**src/rtl/rr_instr_sequencer.sv**
```systemverilog
// rr_instr_sequencer: hardwired control FSM for register-register ALU ops.
// Fetch, decode, operand staging, ALU strobe and (LO/HI) write-back.
module rr_instr_sequencer #(
  parameter int DATA_W = 32,
  parameter int OP_W   = 5,
  parameter int REG_W  = 4,
  localparam int NREGS = 2 ** REG_W
) (
  input  logic              clock,
  input  logic              clear,
  input  logic              start,
  input  logic              mem_ready,
  input  logic [DATA_W-1:0] ir,
  output logic              busy,
  output logic              done,
  output logic              illegal,
  output logic              PCout,
  output logic              PCin,
  output logic              IncPC,
  output logic              MARin,
  output logic              Read,
  output logic              MDRin,
  output logic              MDRout,
  output logic              IRin,
  output logic              Yin,
  output logic              Zin,
  output logic              Zlowout,
  output logic              Zhighout,
  output logic              LOin,
  output logic              HIin,
  output logic [OP_W-1:0]   alu_op,
  output logic              alu_go,
  output logic [NREGS-1:0]  Rout,
  output logic [NREGS-1:0]  Rin
);

  localparam int OP_LSB = DATA_W - OP_W;
  localparam int RA_LSB = OP_LSB - REG_W;
  localparam int RB_LSB = RA_LSB - REG_W;
  localparam int RC_LSB = RB_LSB - REG_W;

  localparam logic [OP_W-1:0] OP_MUL = OP_W'(9);
  localparam logic [OP_W-1:0] OP_DIV = OP_W'(10);

  typedef enum logic [3:0] {
    S_IDLE, S_T0, S_T1, S_T1W, S_T2,
    S_T3, S_T4, S_T5, S_T6
  } state_t;

  state_t state;

  logic [OP_W-1:0]  op;
  logic [REG_W-1:0] ra;
  logic [REG_W-1:0] rb;
  logic [REG_W-1:0] rc;
  logic             legal;
  logic             wide;
  logic             ir_unused;

  assign op        = ir[OP_LSB +: OP_W];
  assign ra        = ir[RA_LSB +: REG_W];
  assign rb        = ir[RB_LSB +: REG_W];
  assign rc        = ir[RC_LSB +: REG_W];
  assign legal     = (op <= OP_DIV);
  assign wide      = (op == OP_MUL) || (op == OP_DIV);
  assign ir_unused = ^ir[RC_LSB-1:0];

  // T1W is the wait-state copy of T1 without the PC load
  always_ff @(posedge clock or negedge clear) begin
    if (!clear) begin
      state <= S_IDLE;
    end else begin
      unique case (state)
        S_IDLE:      if (start) state <= S_T0;
        S_T0:        state <= S_T1;
        S_T1, S_T1W: state <= mem_ready ? S_T2 : S_T1W;
        S_T2:        state <= S_T3;
        S_T3:        state <= legal ? S_T4 : S_IDLE;
        S_T4:        state <= S_T5;
        S_T5: begin
          if (wide)       state <= S_T6;
          else if (start) state <= S_T0;
          else            state <= S_IDLE;
        end
        S_T6:        state <= start ? S_T0 : S_IDLE;
        default:     state <= S_IDLE;
      endcase
    end
  end

  always_comb begin
    busy     = (state != S_IDLE);
    done     = 1'b0;
    illegal  = 1'b0;
    PCout    = 1'b0;
    PCin     = 1'b0;
    IncPC    = 1'b0;
    MARin    = 1'b0;
    Read     = 1'b0;
    MDRin    = 1'b0;
    MDRout   = 1'b0;
    IRin     = 1'b0;
    Yin      = 1'b0;
    Zin      = 1'b0;
    Zlowout  = 1'b0;
    Zhighout = 1'b0;
    LOin     = 1'b0;
    HIin     = 1'b0;
    alu_op   = '0;
    alu_go   = 1'b0;
    Rout     = '0;
    Rin      = '0;
    unique case (state)
      S_T0: begin
        PCout  = 1'b1;
        MARin  = 1'b1;
        IncPC  = 1'b1;
        Zin    = 1'b1;
        alu_go = 1'b1;
      end
      S_T1: begin
        Zlowout = 1'b1;
        PCin    = 1'b1;
        Read    = 1'b1;
        MDRin   = 1'b1;
      end
      S_T1W: begin
        Read  = 1'b1;
        MDRin = 1'b1;
      end
      S_T2: begin
        MDRout = 1'b1;
        IRin   = 1'b1;
      end
      S_T3: begin
        if (legal) begin
          Rout = NREGS'(1) << rb;
          Yin  = 1'b1;
        end else begin
          illegal = 1'b1;
        end
      end
      S_T4: begin
        Rout   = NREGS'(1) << rc;
        alu_op = op;
        alu_go = 1'b1;
        Zin    = 1'b1;
      end
      S_T5: begin
        Zlowout = 1'b1;
        if (wide) begin
          LOin = 1'b1;
        end else begin
          Rin  = NREGS'(1) << ra;
          done = 1'b1;
        end
      end
      S_T6: begin
        Zhighout = 1'b1;
        HIin     = 1'b1;
        done     = 1'b1;
      end
      default: ;
    endcase
  end

endmodule

```
**config.mk**
```make
export PLATFORM = ihp-sg13g2
export DESIGN_NAME = rr_instr_sequencer
export DESIGN_NICKNAME = d
export VERILOG_FILES = /design/src/rtl/rr_instr_sequencer.sv
export SDC_FILE = /design/constraint.sdc
export NUM_CORES = 1
export LEC_CHECK = 0
export BUFFER_PORTS_ARGS = -buffer_cell sg13g2_buf_2
export CAP_MARGIN = 20
export CORE_AREA = 18 18 81 84
export DETAILED_ROUTE_END_ITERATION = 8
export DIE_AREA = 0 0 99 102
export PLACE_DENSITY = 0.86
export SKIP_CTS_REPAIR_TIMING = 1
export SYNTH_ARGS = -nofsm -noshare
export SYNTH_HDL_FRONTEND = slang
export SYNTH_SLANG_ARGS = --single-unit
```
**constraint.sdc**
```tcl
create_clock -name clock -period 1.25 [get_ports clock]
set_input_delay 0.1875 -clock clock [delete_from_list [all_inputs] [get_ports clock]]
set_output_delay 0.1875 -clock clock [all_outputs]
set_load 0.01 [all_outputs]
```
# Word level (Yosys, flattened, before mapping)
# Cells that the tools add are included.
op_classes:
  magnitude_cmp: 1
  eq_ne: 11
  shifts: 3
  n_mux: 26
  reduce_logical: 6
op_table:
  columns: ["op", "n"]
  rows:
  - ["$mux 16", 3]
  - ["$shl 1x4->16 const A", 3]
  - ["$pmux 16 s2", 1]
  - ["$pmux 4 s8", 1]
  - ["$eq 4x3->1 const B", 4]
  - ["$mux 1", 15]
  - ["$eq 5x4->1 const B", 2]
  - ["$eq 4x2->1 const B", 2]
  - ["$mux 4", 2]
  - ["$mux 3", 2]
  - ["$reduce_or 2->1", 3]
  - ["$le 5x4->1 const B", 1]
  - ["$mux 5", 1]
  - ["$eq 4x1->1 const B", 1]
  - ["$eq 4x4->1 const B", 1]
  - ["$logic_not 4->1", 1]
  - ["$reduce_bool 4->1", 1]
  - ["$ne 2x2->1 const B", 1]
  - ["$pmux 1 s2", 1]
  - ["$logic_or 1x1->1", 1]
word_totals:
  ff_bits: 4
  out_inout_bits: 55

# Logic depth before layout (Yosys ltp)
# Gate-level depths: netlist (run 1).
depth:
  ltp_word: 4
  depth_mapped: 5
  mapped_depth_nobuf: 4

# Least setup slack after synthesis (run 1)
# Ideal clock, no wire load.
synth_timing:
  path_kind: "register -> output"
  startpoint: "register state[2]"
  endpoint: "output alu_go"
  t_arrival_ps: 947
  required_ps: 1062
  setup_slack_ps: 116
  path_stages_with_launch: 5
  path_buffers: 2
  path_cell_list: "dfrbpq_1 buf_1 nor4_1 or2_1 buf_1"
synth_via:
  elab_chain_cells: 3
  elab_cells_between_ends: 4
synth_rtl:
  columns: ["item", "line_no", "source"]
  rows:
  - ["start, declared", "50", "state_t state;"]
  - ["start signal, assigned", "76", "S_T1, S_T1W: state <= mem_ready ? S_T2 : S_T1W;"]
  - ["start signal, assigned", "78", "S_T3: state <= legal ? S_T4 : S_IDLE;"]
  - ["start signal, assigned", "85", "S_T6: state <= start ? S_T0 : S_IDLE;"]
  - ["$eq 4x3->1 / $eq 4x1->1 (equally long branches)", null, null]
  - ["$reduce_or 2->1 (no source line) *", null, null]
  - ["$mux 1 *", null, null]
  - ["end, declared", "32", "output logic alu_go,"]
# Mark *: on every way between the ends. The rest lies on a longest branch, timed or not.

# Worst setup path after layout (run 1)
layout_timing:
  startpoint: "register state[0]"
  endpoint: "output Rout[15]"
layout_via:
  elab_chain_cells: 2
  elab_cells_between_ends: 3
layout_rtl:
  columns: ["item", "line_no", "source"]
  rows:
  - ["$eq 4x3->1", "113", "unique case (state)"]
  - ["$pmux 16 s2 *", "113", null]
  - ["end, declared", "33", "output logic [NREGS-1:0] Rout,"]
# Marks and branches as above.

==> impl_metrics.csv, run 1 <==
group,metric,value,unit
outcome,status,"finished, violations left",
outcome,violations,"negative setup slack",
sta,rsz0062_at_grt,"yes",
cts,cts-htree-levels,1,
placement,dp_slack,0.0794,ns
final_layout,fin_nets,275,
routing,wl_per_cell,23.0,microns
sta,setup_tns,-0.541,ns
pwr,pwr_density_cell,510,nW/um^2
yosys,syn_nets,174,
final_layout,fill_cells,258,
yosys,syn_area,1450,sq um
sta,finalHoldViolCount,0,
worst_setup_path,endpoint_kind,"output port",
floorplanning,taps,0,
sta,finalCriticalPeriod,1.31,ns
sta,skew,0.00530,ns
cts,cts-root-buf,"buf_2",
pwr,power.leakage,110,nW
placement,place_hpwl,4360,microns
grt,grt_util_metal2,19.2,%
grt,gr-total-overflow,0,
final_layout,largest_reg_flops,4,
final_layout,drive_gt1_share,49.4,%
sta,slew_viol_final,0,
yosys,syn-instance-count,138,
worst_hold_path,worstHoldPathType,"in -> reg",
final_layout,design_area,2400,sq um
routing,firstDrtPassIters,4,
cts,cts_tree,"done",
worst_setup_path,required,1.06,ns
sta,drv_fanout,0,
cts,insertion_delay,0.14,ns
floorplanning,die_x,99,microns
worst_setup_path,critPathLaunchType,"flop",
floorplanning,core,4010,sq um
placement,port_buffers,75,
yosys,yosysWarnings,1,
placement,gp_congestion,0.553,
grt,track_usage,6.69,%
sta,holdWs,0.236,ns
grt,use_metal3,8.66,%
yosys,ys_types,27,
grt,grt_use_metal4,0,%
yosys,ys_seq_area_share,13.5,%
sta,worst_pin_slew,0.216,ns
worst_setup_path,worstPathArrival,1.13,ns
routing,vias,1275,
pwr,total_power,1.23,mW
grt,antenna_found_initial,0,
worst_setup_path,cp_max_fo,5,
grt,grt_pass1_wl,7590,microns
sta,max_freq,0.761,GHz
final_layout,area_growth,65.6,%
cts,clk_pin_slew,0.03,ns
floorplanning,die_area,10100,sq um
sta,setup_violations,28,
routing,routed_wl,5450,microns
routing,drcViolationCount,0,
sta,relSlewSlack,91.4,%
floorplanning,rows,17,
pwr,ir_worst_vdd,0.00448,V
cts,cts.path.max_buffers,2,
sta,setup_ws,-0.0640,ns
floorplanning,initial_core_util,36.2,%
routing,drt_iter0_markers,136,
yosys,ys_ff_latch,4,
grt,grt-busiest-layer,"Metal2",
final_layout,largest-register,"state",
worst_setup_path,path_class,"reg -> out",
placement,placed_area,2200,sq um
floorplanning,die_y,102,microns
final_layout,insertedDiodeCount,0,
routing,ant_nets,0,
sta,fin_crit_sh,105,%
yosys,syn_area_per_cell,10.5,sq um
grt,grt_max_degree,9,
routing,viasPerCell,5.38,
grt,grt_pass1_vias,1169,
cts,numClockSinks,4,
cts,numCtsBuffers,3,
final_layout,reg_top3,"state x4",
run,maxCapViolCount,0,
floorplanning,ios,91,
==> metrics by stage <==
| stage | cells | utilization [%] |
|---|---|---|
| 6_report | 237 | 60.0 |
| 5_1_grt | 237 | 60.0 |
| 4_1_cts | 231 | 55.6 |
| 3_5_place_dp | 228 | 54.9 |
| 3_3_place_gp | 228 | 54.9 |
| 2_1_floorplan | 138 | - |
==> critical path, cell delays in order (launching register included) <==
cell and delay [ns]:
dfrbpq_2 0.21, nand2_2 0.07, nor3_2 0.17, buf_1 0.11, nand4_1 0.09, buf_2 0.12
o21ai_1 0.10, buf_2 0.11
==> layout by cell type, fill, tap and decap left out <==
master / instances
inv_1: 8
or2_1: 2
and2_1: 8
nand2b_2: 1
nand2_2: 3
nand2b_1: 6
buf_8: 2
nor2b_1: 5
nand4_1: 12
or2_2: 1
nand3b_1: 2
dfrbpq_2: 4
o21ai_1: 17
nand2_1: 14
a21oi_2: 1
xor2_1: 1
a21o_1: 2
nand3_1: 3
a22oi_1: 2
nor2_1: 16
a21oi_1: 3
buf_1: 16
nor3_2: 5
nor4_2: 5
nor3_1: 3
nor2_2: 4
buf_2: 91
==> layer usage <==
metal	up-vias	wire length, microns
Metal1	676	-
Metal2	568	3480
Metal3	31	1840
Metal4	0	126
Metal5	-	0
==> layout make-up <==
class                      instances  area [sq um]  share of cell area (%)
timing repair buffer             106           962                    40.0
clock buffer                       3          27.2                    1.13
sequential                         4           203                    8.45
multi-input combinational        116          1170                    48.6
inverter                           8          43.5                    1.81
==> worst paths after layout <==
| check | depth (start not counted) | endpoint | startpoint | slack, ns |
|---|---|---|---|---|
| hold reg to reg | 2 | state[1] | state[0] | 0.35 |
| max in group asynchronous | 1 | state[1] | clear | 0.98 |
| setup reg to reg | 6 | state[0] | state[2] | 0.30 |
| min in group asynchronous | 1 | state[0] | clear | 0.25 |
| hold / removal | 3 | state[0] | start | 0.24 |
| setup / recovery | 7 | Rout[15] | state[0] | -0.06 |
==> cells in the mapped netlist <==
| master | n | area, sq um |
|---|---|---|
| a21o_1 | 2 | 25.4 |
| a21oi_1 | 3 | 27.2 |
| a21oi_2 | 1 | 14.5 |
| a22oi_1 | 2 | 21.7 |
| and2_1 | 8 | 72.6 |
| buf_1 | 8 | 58.1 |
| buf_16 | 1 | 45.4 |
| buf_2 | 1 | 9.07 |
| dfrbpq_1 | 4 | 196 |
| inv_1 | 8 | 43.5 |
| nand2_1 | 16 | 116 |
| nand2_2 | 1 | 10.9 |
| nand2b_1 | 6 | 54.4 |
| nand2b_2 | 1 | 14.5 |
| nand3_1 | 3 | 27.2 |
| nand3b_1 | 2 | 25.4 |
| nand4_1 | 12 | 131 |
| nor2_1 | 18 | 131 |
| nor2_2 | 2 | 21.8 |
| nor2b_1 | 5 | 45.4 |
| nor3_1 | 3 | 27.2 |
| nor3_2 | 5 | 81.6 |
| nor4_1 | 5 | 54.4 |
| o21ai_1 | 17 | 154 |
| or2_1 | 2 | 18.1 |
| or2_2 | 1 | 10.9 |
| xor2_1 | 1 | 14.5 |
==> power by group <==
group / internal [mW] / switching (mW)
clock network: 0.0468 / 0.0334
registers: 0.252 / 0.0396
logic: 0.398 / 0.456
total: 0.697 / 0.529
==> logic make-up after synthesis <==
family                 Yosys count  synth area share, %
AO/OA/AOI/OAI                   25                 16.7
XOR/XNOR                         1                 1.00
buffers and inverters           18                 10.8
flip-flops                       4                 13.5
AND/OR/NAND/NOR                 90                 58.0
Note: power is estimated with default switching activity, not from simulation.
==> inputs of run 2 (changes only) <==
- ABC_AREA: unset -> 1
- CORE_AREA: 18 18 81 84 -> unset
- CORE_UTILIZATION: unset -> 42
- DIE_AREA: 0 0 99 102 -> unset
- PLACE_DENSITY: 0.86 -> 0.91
- SETUP_SLACK_MARGIN: unset -> 0.1
==> impl_metrics.csv, run 2 <==
group,metric,value,unit
sta,fin_crit_sh,101,%
yosys,synthMuxAreaShare,0,%
grt,track_usage,7.54,%
placement,dp.cells,259,
run,maxCapViolCount,0,
final_layout,insertedDiodeCount,0,
sta,holdWs,0.242,ns
floorplanning,core,3800,sq um
yosys,ys_types,22,
routing,drt_iter0_markers,148,
routing,ant_nets,0,
floorplanning,ios,91,
placement,placed_area,2300,sq um
yosys,synthXorXnorAreaFrac,0.867,%
worst_setup_path,worstPathArrival,1.07,ns
sta,finalHoldViolCount,0,
final_layout,fin_nets,322,
routing,wl_metal3,2250,microns
placement,dp_slack,0.0730,ns
sta,finalCriticalPeriod,1.26,ns
cts,numCtsBuffers,3,
final_layout,largest_reg_flops,4,
grt,grt_max_degree,9,
yosys,synth-compound-area-share,2.17,%
sta,setup_tns,-0.00843,ns
cts,clk_pin_slew,0.03,ns
worst_setup_path,required,1.06,ns
grt,antenna_found_initial,0,
final_layout,final_common_cell,"buf_2",
final_layout,layout.area.seq,203,sq um
yosys,synth.top_cells.by_area,"nand2_1, nand3_1, nor2_1, dfrbpq_1, nor3_1",
final_layout,final_cells,284,
floorplanning,rows,16,
cts,insertion_delay,0.14,ns
worst_setup_path,endpoint_kind,"output port",
yosys,ys_seq_area_share,11.7,%
routing,drcViolationCount,0,
cts,cts-htree-levels,1,
grt,grt_pass1_wl,8090,microns
yosys,synth_comb_area_leader,"simple AND/OR/NAND/NOR gates",
routing,wl_per_cell,21.3,microns
cts,numClockSinks,4,
worst_setup_path,critPathLaunchType,"flop",
floorplanning,die_y,98.1,microns
yosys,syn_nets,224,
floorplanning,initial_core_util,44.0,%
final_layout,drive_gt1_share,44.7,%
outcome,violations,"negative setup slack",
cts,cts-root-buf,"buf_2",
yosys,yosysMostFrequentCell,"nand2_1",
routing,metal4_length,396,microns
routing,viasPerCell,5.36,
placement,gp_congestion,0.567,
final_layout,area_growth,58.9,%
yosys,ys.flop_type,"dfrbpq_1",
sta,rsz0062_at_grt,"yes",
outcome,status,"finished, violations left",
pwr,total_power,1.09,mW
sta,worst_pin_slew,0.316,ns
yosys,ys_top_cells_by_count,"nand2_1, nor2_1, nand3_1",
routing,firstDrtPassIters,4,
yosys,yosys.area.top_type_share,19.1,%
final_layout,design_area,2660,sq um
yosys,syn-instance-count,188,
pwr,ir_worst_vdd,0.00318,V
worst_setup_path,path_class,"reg -> out",
sta,drv_fanout,0,
routing,wl_metal2,3390,microns
floorplanning,die_area,9630,sq um
final_layout,largest-register,"state",
final_layout,final_cell_mix,"buf_2, nand2_1, nand3_1, inv_1, nor2_2",
grt,grt_pass1_vias,1280,
routing,vias,1522,
yosys,synthSimpleGateAreaFrac,71.2,%
placement,place_hpwl,4550,microns
yosys,syn_area_per_cell,8.91,sq um
final_layout,multi_input_area,1330,sq um
final_layout,reg_top3,"state x4",
sta,slew_viol_final,0,
placement,port_buffers,75,
cts,cts.path.max_buffers,2,
pwr,pwr_density_cell,411,nW/um^2
final_layout,fill_cells,216,
yosys,yosysWarnings,1,
floorplanning,taps,0,
pwr,power.leakage,87.5,nW
worst_setup_path,cp_max_fo,4,
sta,setup_ws,-0.00843,ns
yosys,yosysTopAreaCell,"nand2_1",
floorplanning,die_x,98.1,microns
sta,skew,0.00205,ns
sta,max_freq,0.795,GHz
grt,gr-total-overflow,0,
sta,relSlewSlack,87.4,%
worst_hold_path,worstHoldPathType,"in -> reg",
yosys,syn_area,1670,sq um
sta,setup_violations,1,
final_layout,final_util,70.0,%
routing,routed_wl,6040,microns
yosys,ys_ff_latch,4,
cts,cts_tree,"done",
## run 2: cell types whose count changed in the layout (fill, tap and decap cells not counted), moves of 8 or more
cell     before  now
inv_1         8   22
o21ai_1      17    2
buf_2        91   83
nand3_1       3   29
and2_1        8    0
nand2_1      14   41
nor3_1        3   13
nand4_1      12    1
nor2_2        4   20
## run 2: cells by family after synthesis
group                     Yosys count
buffers and inverters              35
and+or+nand+nor                   144
DFF                                 4
AOI/OAI and AO/OA                   4
xor gates and xnor gates            1
## run 2: final cells by class
| class | instances | share of cell area (%) |
|---|---|---|
| clock buffers | 3 | 1.02 |
| inverters | 25 | 5.32 |
| multi-input cells | 149 | 50.1 |
| flip-flops and latches | 4 | 7.63 |
| repair buffers | 103 | 35.9 |
## run 2: worst paths after layout
| check | endpoint | startpoint | cells after the start | slack, ns |
|---|---|---|---|---|
| max | Rout[15] | state[3] | 9 | -0.008 |
| min | state[0] | start | 3 | 0.24 |
| max reg2reg | state[0] | state[1] | 6 | 0.24 |
| min reg2reg | state[1] | state[1] | 2 | 0.42 |
| max in group asynchronous | state[2] | clear | 1 | 0.98 |
| min in group asynchronous | state[3] | clear | 1 | 0.25 |
## run 2: where the power goes
part | switching (mW) | internal, mW
clock network | 0.0339 | 0.0468
registers | 0.0392 | 0.249
logic | 0.414 | 0.312
## run 2: worst max-delay path, cell delays in order (launching register included)
cell and delay, ns:
dfrbpq_2 0.20, inv_2 0.03, nand2_2 0.08, nor2_2 0.09
nand2_2 0.09, nor2b_2 0.08, buf_1 0.11, nand2_1 0.08
nand2_1 0.07, buf_2 0.10
## run 2: per-layer routing
metal	vias to the layer above	GRT usage (%)	share of wire [%]
Metal1	787	-	-
Metal2	662	21.0	56
Metal3	73	10.5	37
Metal4	0	0	6.6
Metal5	-	0	0
==> inputs of run 3 (changes only) <==
- PLACE_DENSITY: 0.91 -> 0.81
==> impl_metrics.csv, run 3 (synthesis results as in run 2) <==
group,metric,value,unit
sta,finalCriticalPeriod,1.24,ns
floorplanning,taps,0,
pwr,pwr_density_cell,420,nW/um^2
cts,cts.path.max_buffers,2,
placement,placed_area,2320,sq um
grt,grt_pass1_wl,7960,microns
worst_setup_path,critPathMaxStageDelay,0.21,ns
routing,drcViolationCount,0,
pwr,total_power,1.15,mW
grt,grt_pass1_vias,1268,
final_layout,layout.area.seq,203,sq um
worst_setup_path,critPathLaunchType,"flop",
final_layout,largest-register,"state",
final_layout,largest_reg_flops,4,
floorplanning,rows,16,
worst_setup_path,critical_path.most_common_cell,"nand2_2",
placement,port_buffers,75,
pwr,p_clk_share,7.1,%
grt,track_usage,7.32,%
final_layout,fin_nets,319,
pwr,ir_worst_vdd,0.00567,V
cts,cts_tree,"done",
pwr,p_int,646,uW
worst_setup_path,critical-path-top-delay-family,"simple AND/OR/NAND/NOR gates",
placement,gp_congestion,0.529,
floorplanning,core,3800,sq um
worst_setup_path,cp_max_fo,8,
final_layout,final_util,71.9,%
pwr,seq_power_share,25.5,%
worst_setup_path,required,1.06,ns
routing,ant_nets,0,
pwr,p_switching,503,uW
final_layout,final_common_cell,"buf_2",
sta,holdWs,0.242,ns
sta,relSlewSlack,88.5,%
worst_setup_path,path_cells,"inv_2 > nand2_2 > nor3_2 > nand2_2 > inv_2 > nand2_2 > nor2_1 > buf_2",
worst_setup_path,slowest_stage,"dfrbpq_2",
floorplanning,initial_core_util,44.0,%
pwr,power.leakage,87.4,nW
floorplanning,die_x,98.1,microns
cts,insertion_delay,0.14,ns
worst_setup_path,timing.critical_path.buf_inv,3,
sta,finalHoldViolCount,0,
outcome,status,"finished clean",
cts,numClockSinks,4,
cts,clk_pin_slew,0.03,ns
sta,drv_fanout,0,
floorplanning,die_area,9630,sq um
grt,grt_max_degree,9,
worst_setup_path,worstSetupStartpoint,"state[3]",
floorplanning,die_y,98.1,microns
sta,fin_crit_sh,99.2,%
worst_setup_path,path_class,"reg -> out",
final_layout,multi_input_area,1370,sq um
final_layout,insertedDiodeCount,0,
cts,cts-root-buf,"buf_2",
worst_hold_path,hold_start,"start",
grt,antenna_found_initial,0,
final_layout,final_cell_mix,"buf_2, nor2_1, nand3_1, nand2_2, nand2_1",
worst_setup_path,worstPathArrival,1.05,ns
pwr,swShare,43.8,%
sta,slew_viol_final,0,
final_layout,fill_cells,208,
worst_hold_path,worstHoldPathType,"in -> reg",
worst_setup_path,regToRegStartpoint,"state[0]",
pwr,pwr-share-comb,67.5,%
sta,worst_pin_slew,0.288,ns
routing,vias,1502,
routing,drt_iter0_markers,76,
routing,routed_wl,5820,microns
cts,cts-htree-levels,1,
final_layout,area_growth,63.3,%
final_layout,drive_gt1_share,47.7,%
run,maxCapViolCount,0,
final_layout,design_area,2730,sq um
cts,numCtsBuffers,3,
floorplanning,ios,91,
sta,skew,0.00316,ns
routing,wl_per_cell,20.7,microns
sta,setup_tns,0,ns
routing,viasPerCell,5.35,
final_layout,reg_top3,"state x4",
grt,gr-total-overflow,0,
routing,firstDrtPassIters,4,
sta,max_freq,0.806,GHz
sta,setup_violations,0,
placement,place_hpwl,4500,microns
worst_setup_path,endpoint_kind,"output port",
sta,rsz0062_at_grt,"yes",
==> run 3: worst min-delay path, stage by stage <==
cell     delay [ns]
buf_2          0.06
nand2_1        0.05
nand2_1        0.04
==> run 3: worst paths after layout <==
path,endpoint,slack [ns],depth (start not counted)
max,Rin[15],0.009,8
min,state[0],0.24,3
max reg2reg,state[1],0.34,8
min reg2reg,state[1],0.42,2
max in group asynchronous,state[1],0.98,1
min in group asynchronous,state[3],0.25,1
==> run 3: metrics by stage <==
stage,setup WS (ns),instances
2_1_floorplan,0.307,188
3_3_place_gp,0.117,261
3_5_place_dp,0.113,261
4_1_cts,-0.0381,264
5_1_grt,-0.0580,281
6_report,0.00939,281
==> run 3: cell type report <==
class	count	share of cell area (%)
Clock buffer	3	0.995
Inverter	25	5.51
Multi-Input combinational cell	149	50.0
Sequential cell	4	7.43
Timing Repair Buffer	100	36.1
==> run 3: metal layers <==
metal	routed length, microns	track usage (%)
Metal2	3320	19.5
Metal3	2290	10.9
Metal4	182	0
Metal5	29	0
==> run 3: power groups by stage <==
stage	combinational, mW	clock (mW)	sequential, mW
global placement	0.586	0	0.279
global route	0.845	0.0906	0.298
detailed placement	0.597	0	0.278
floorplan	0.373	0	0.267
finish	0.775	0.0811	0.293
CTS	0.603	0.0788	0.277
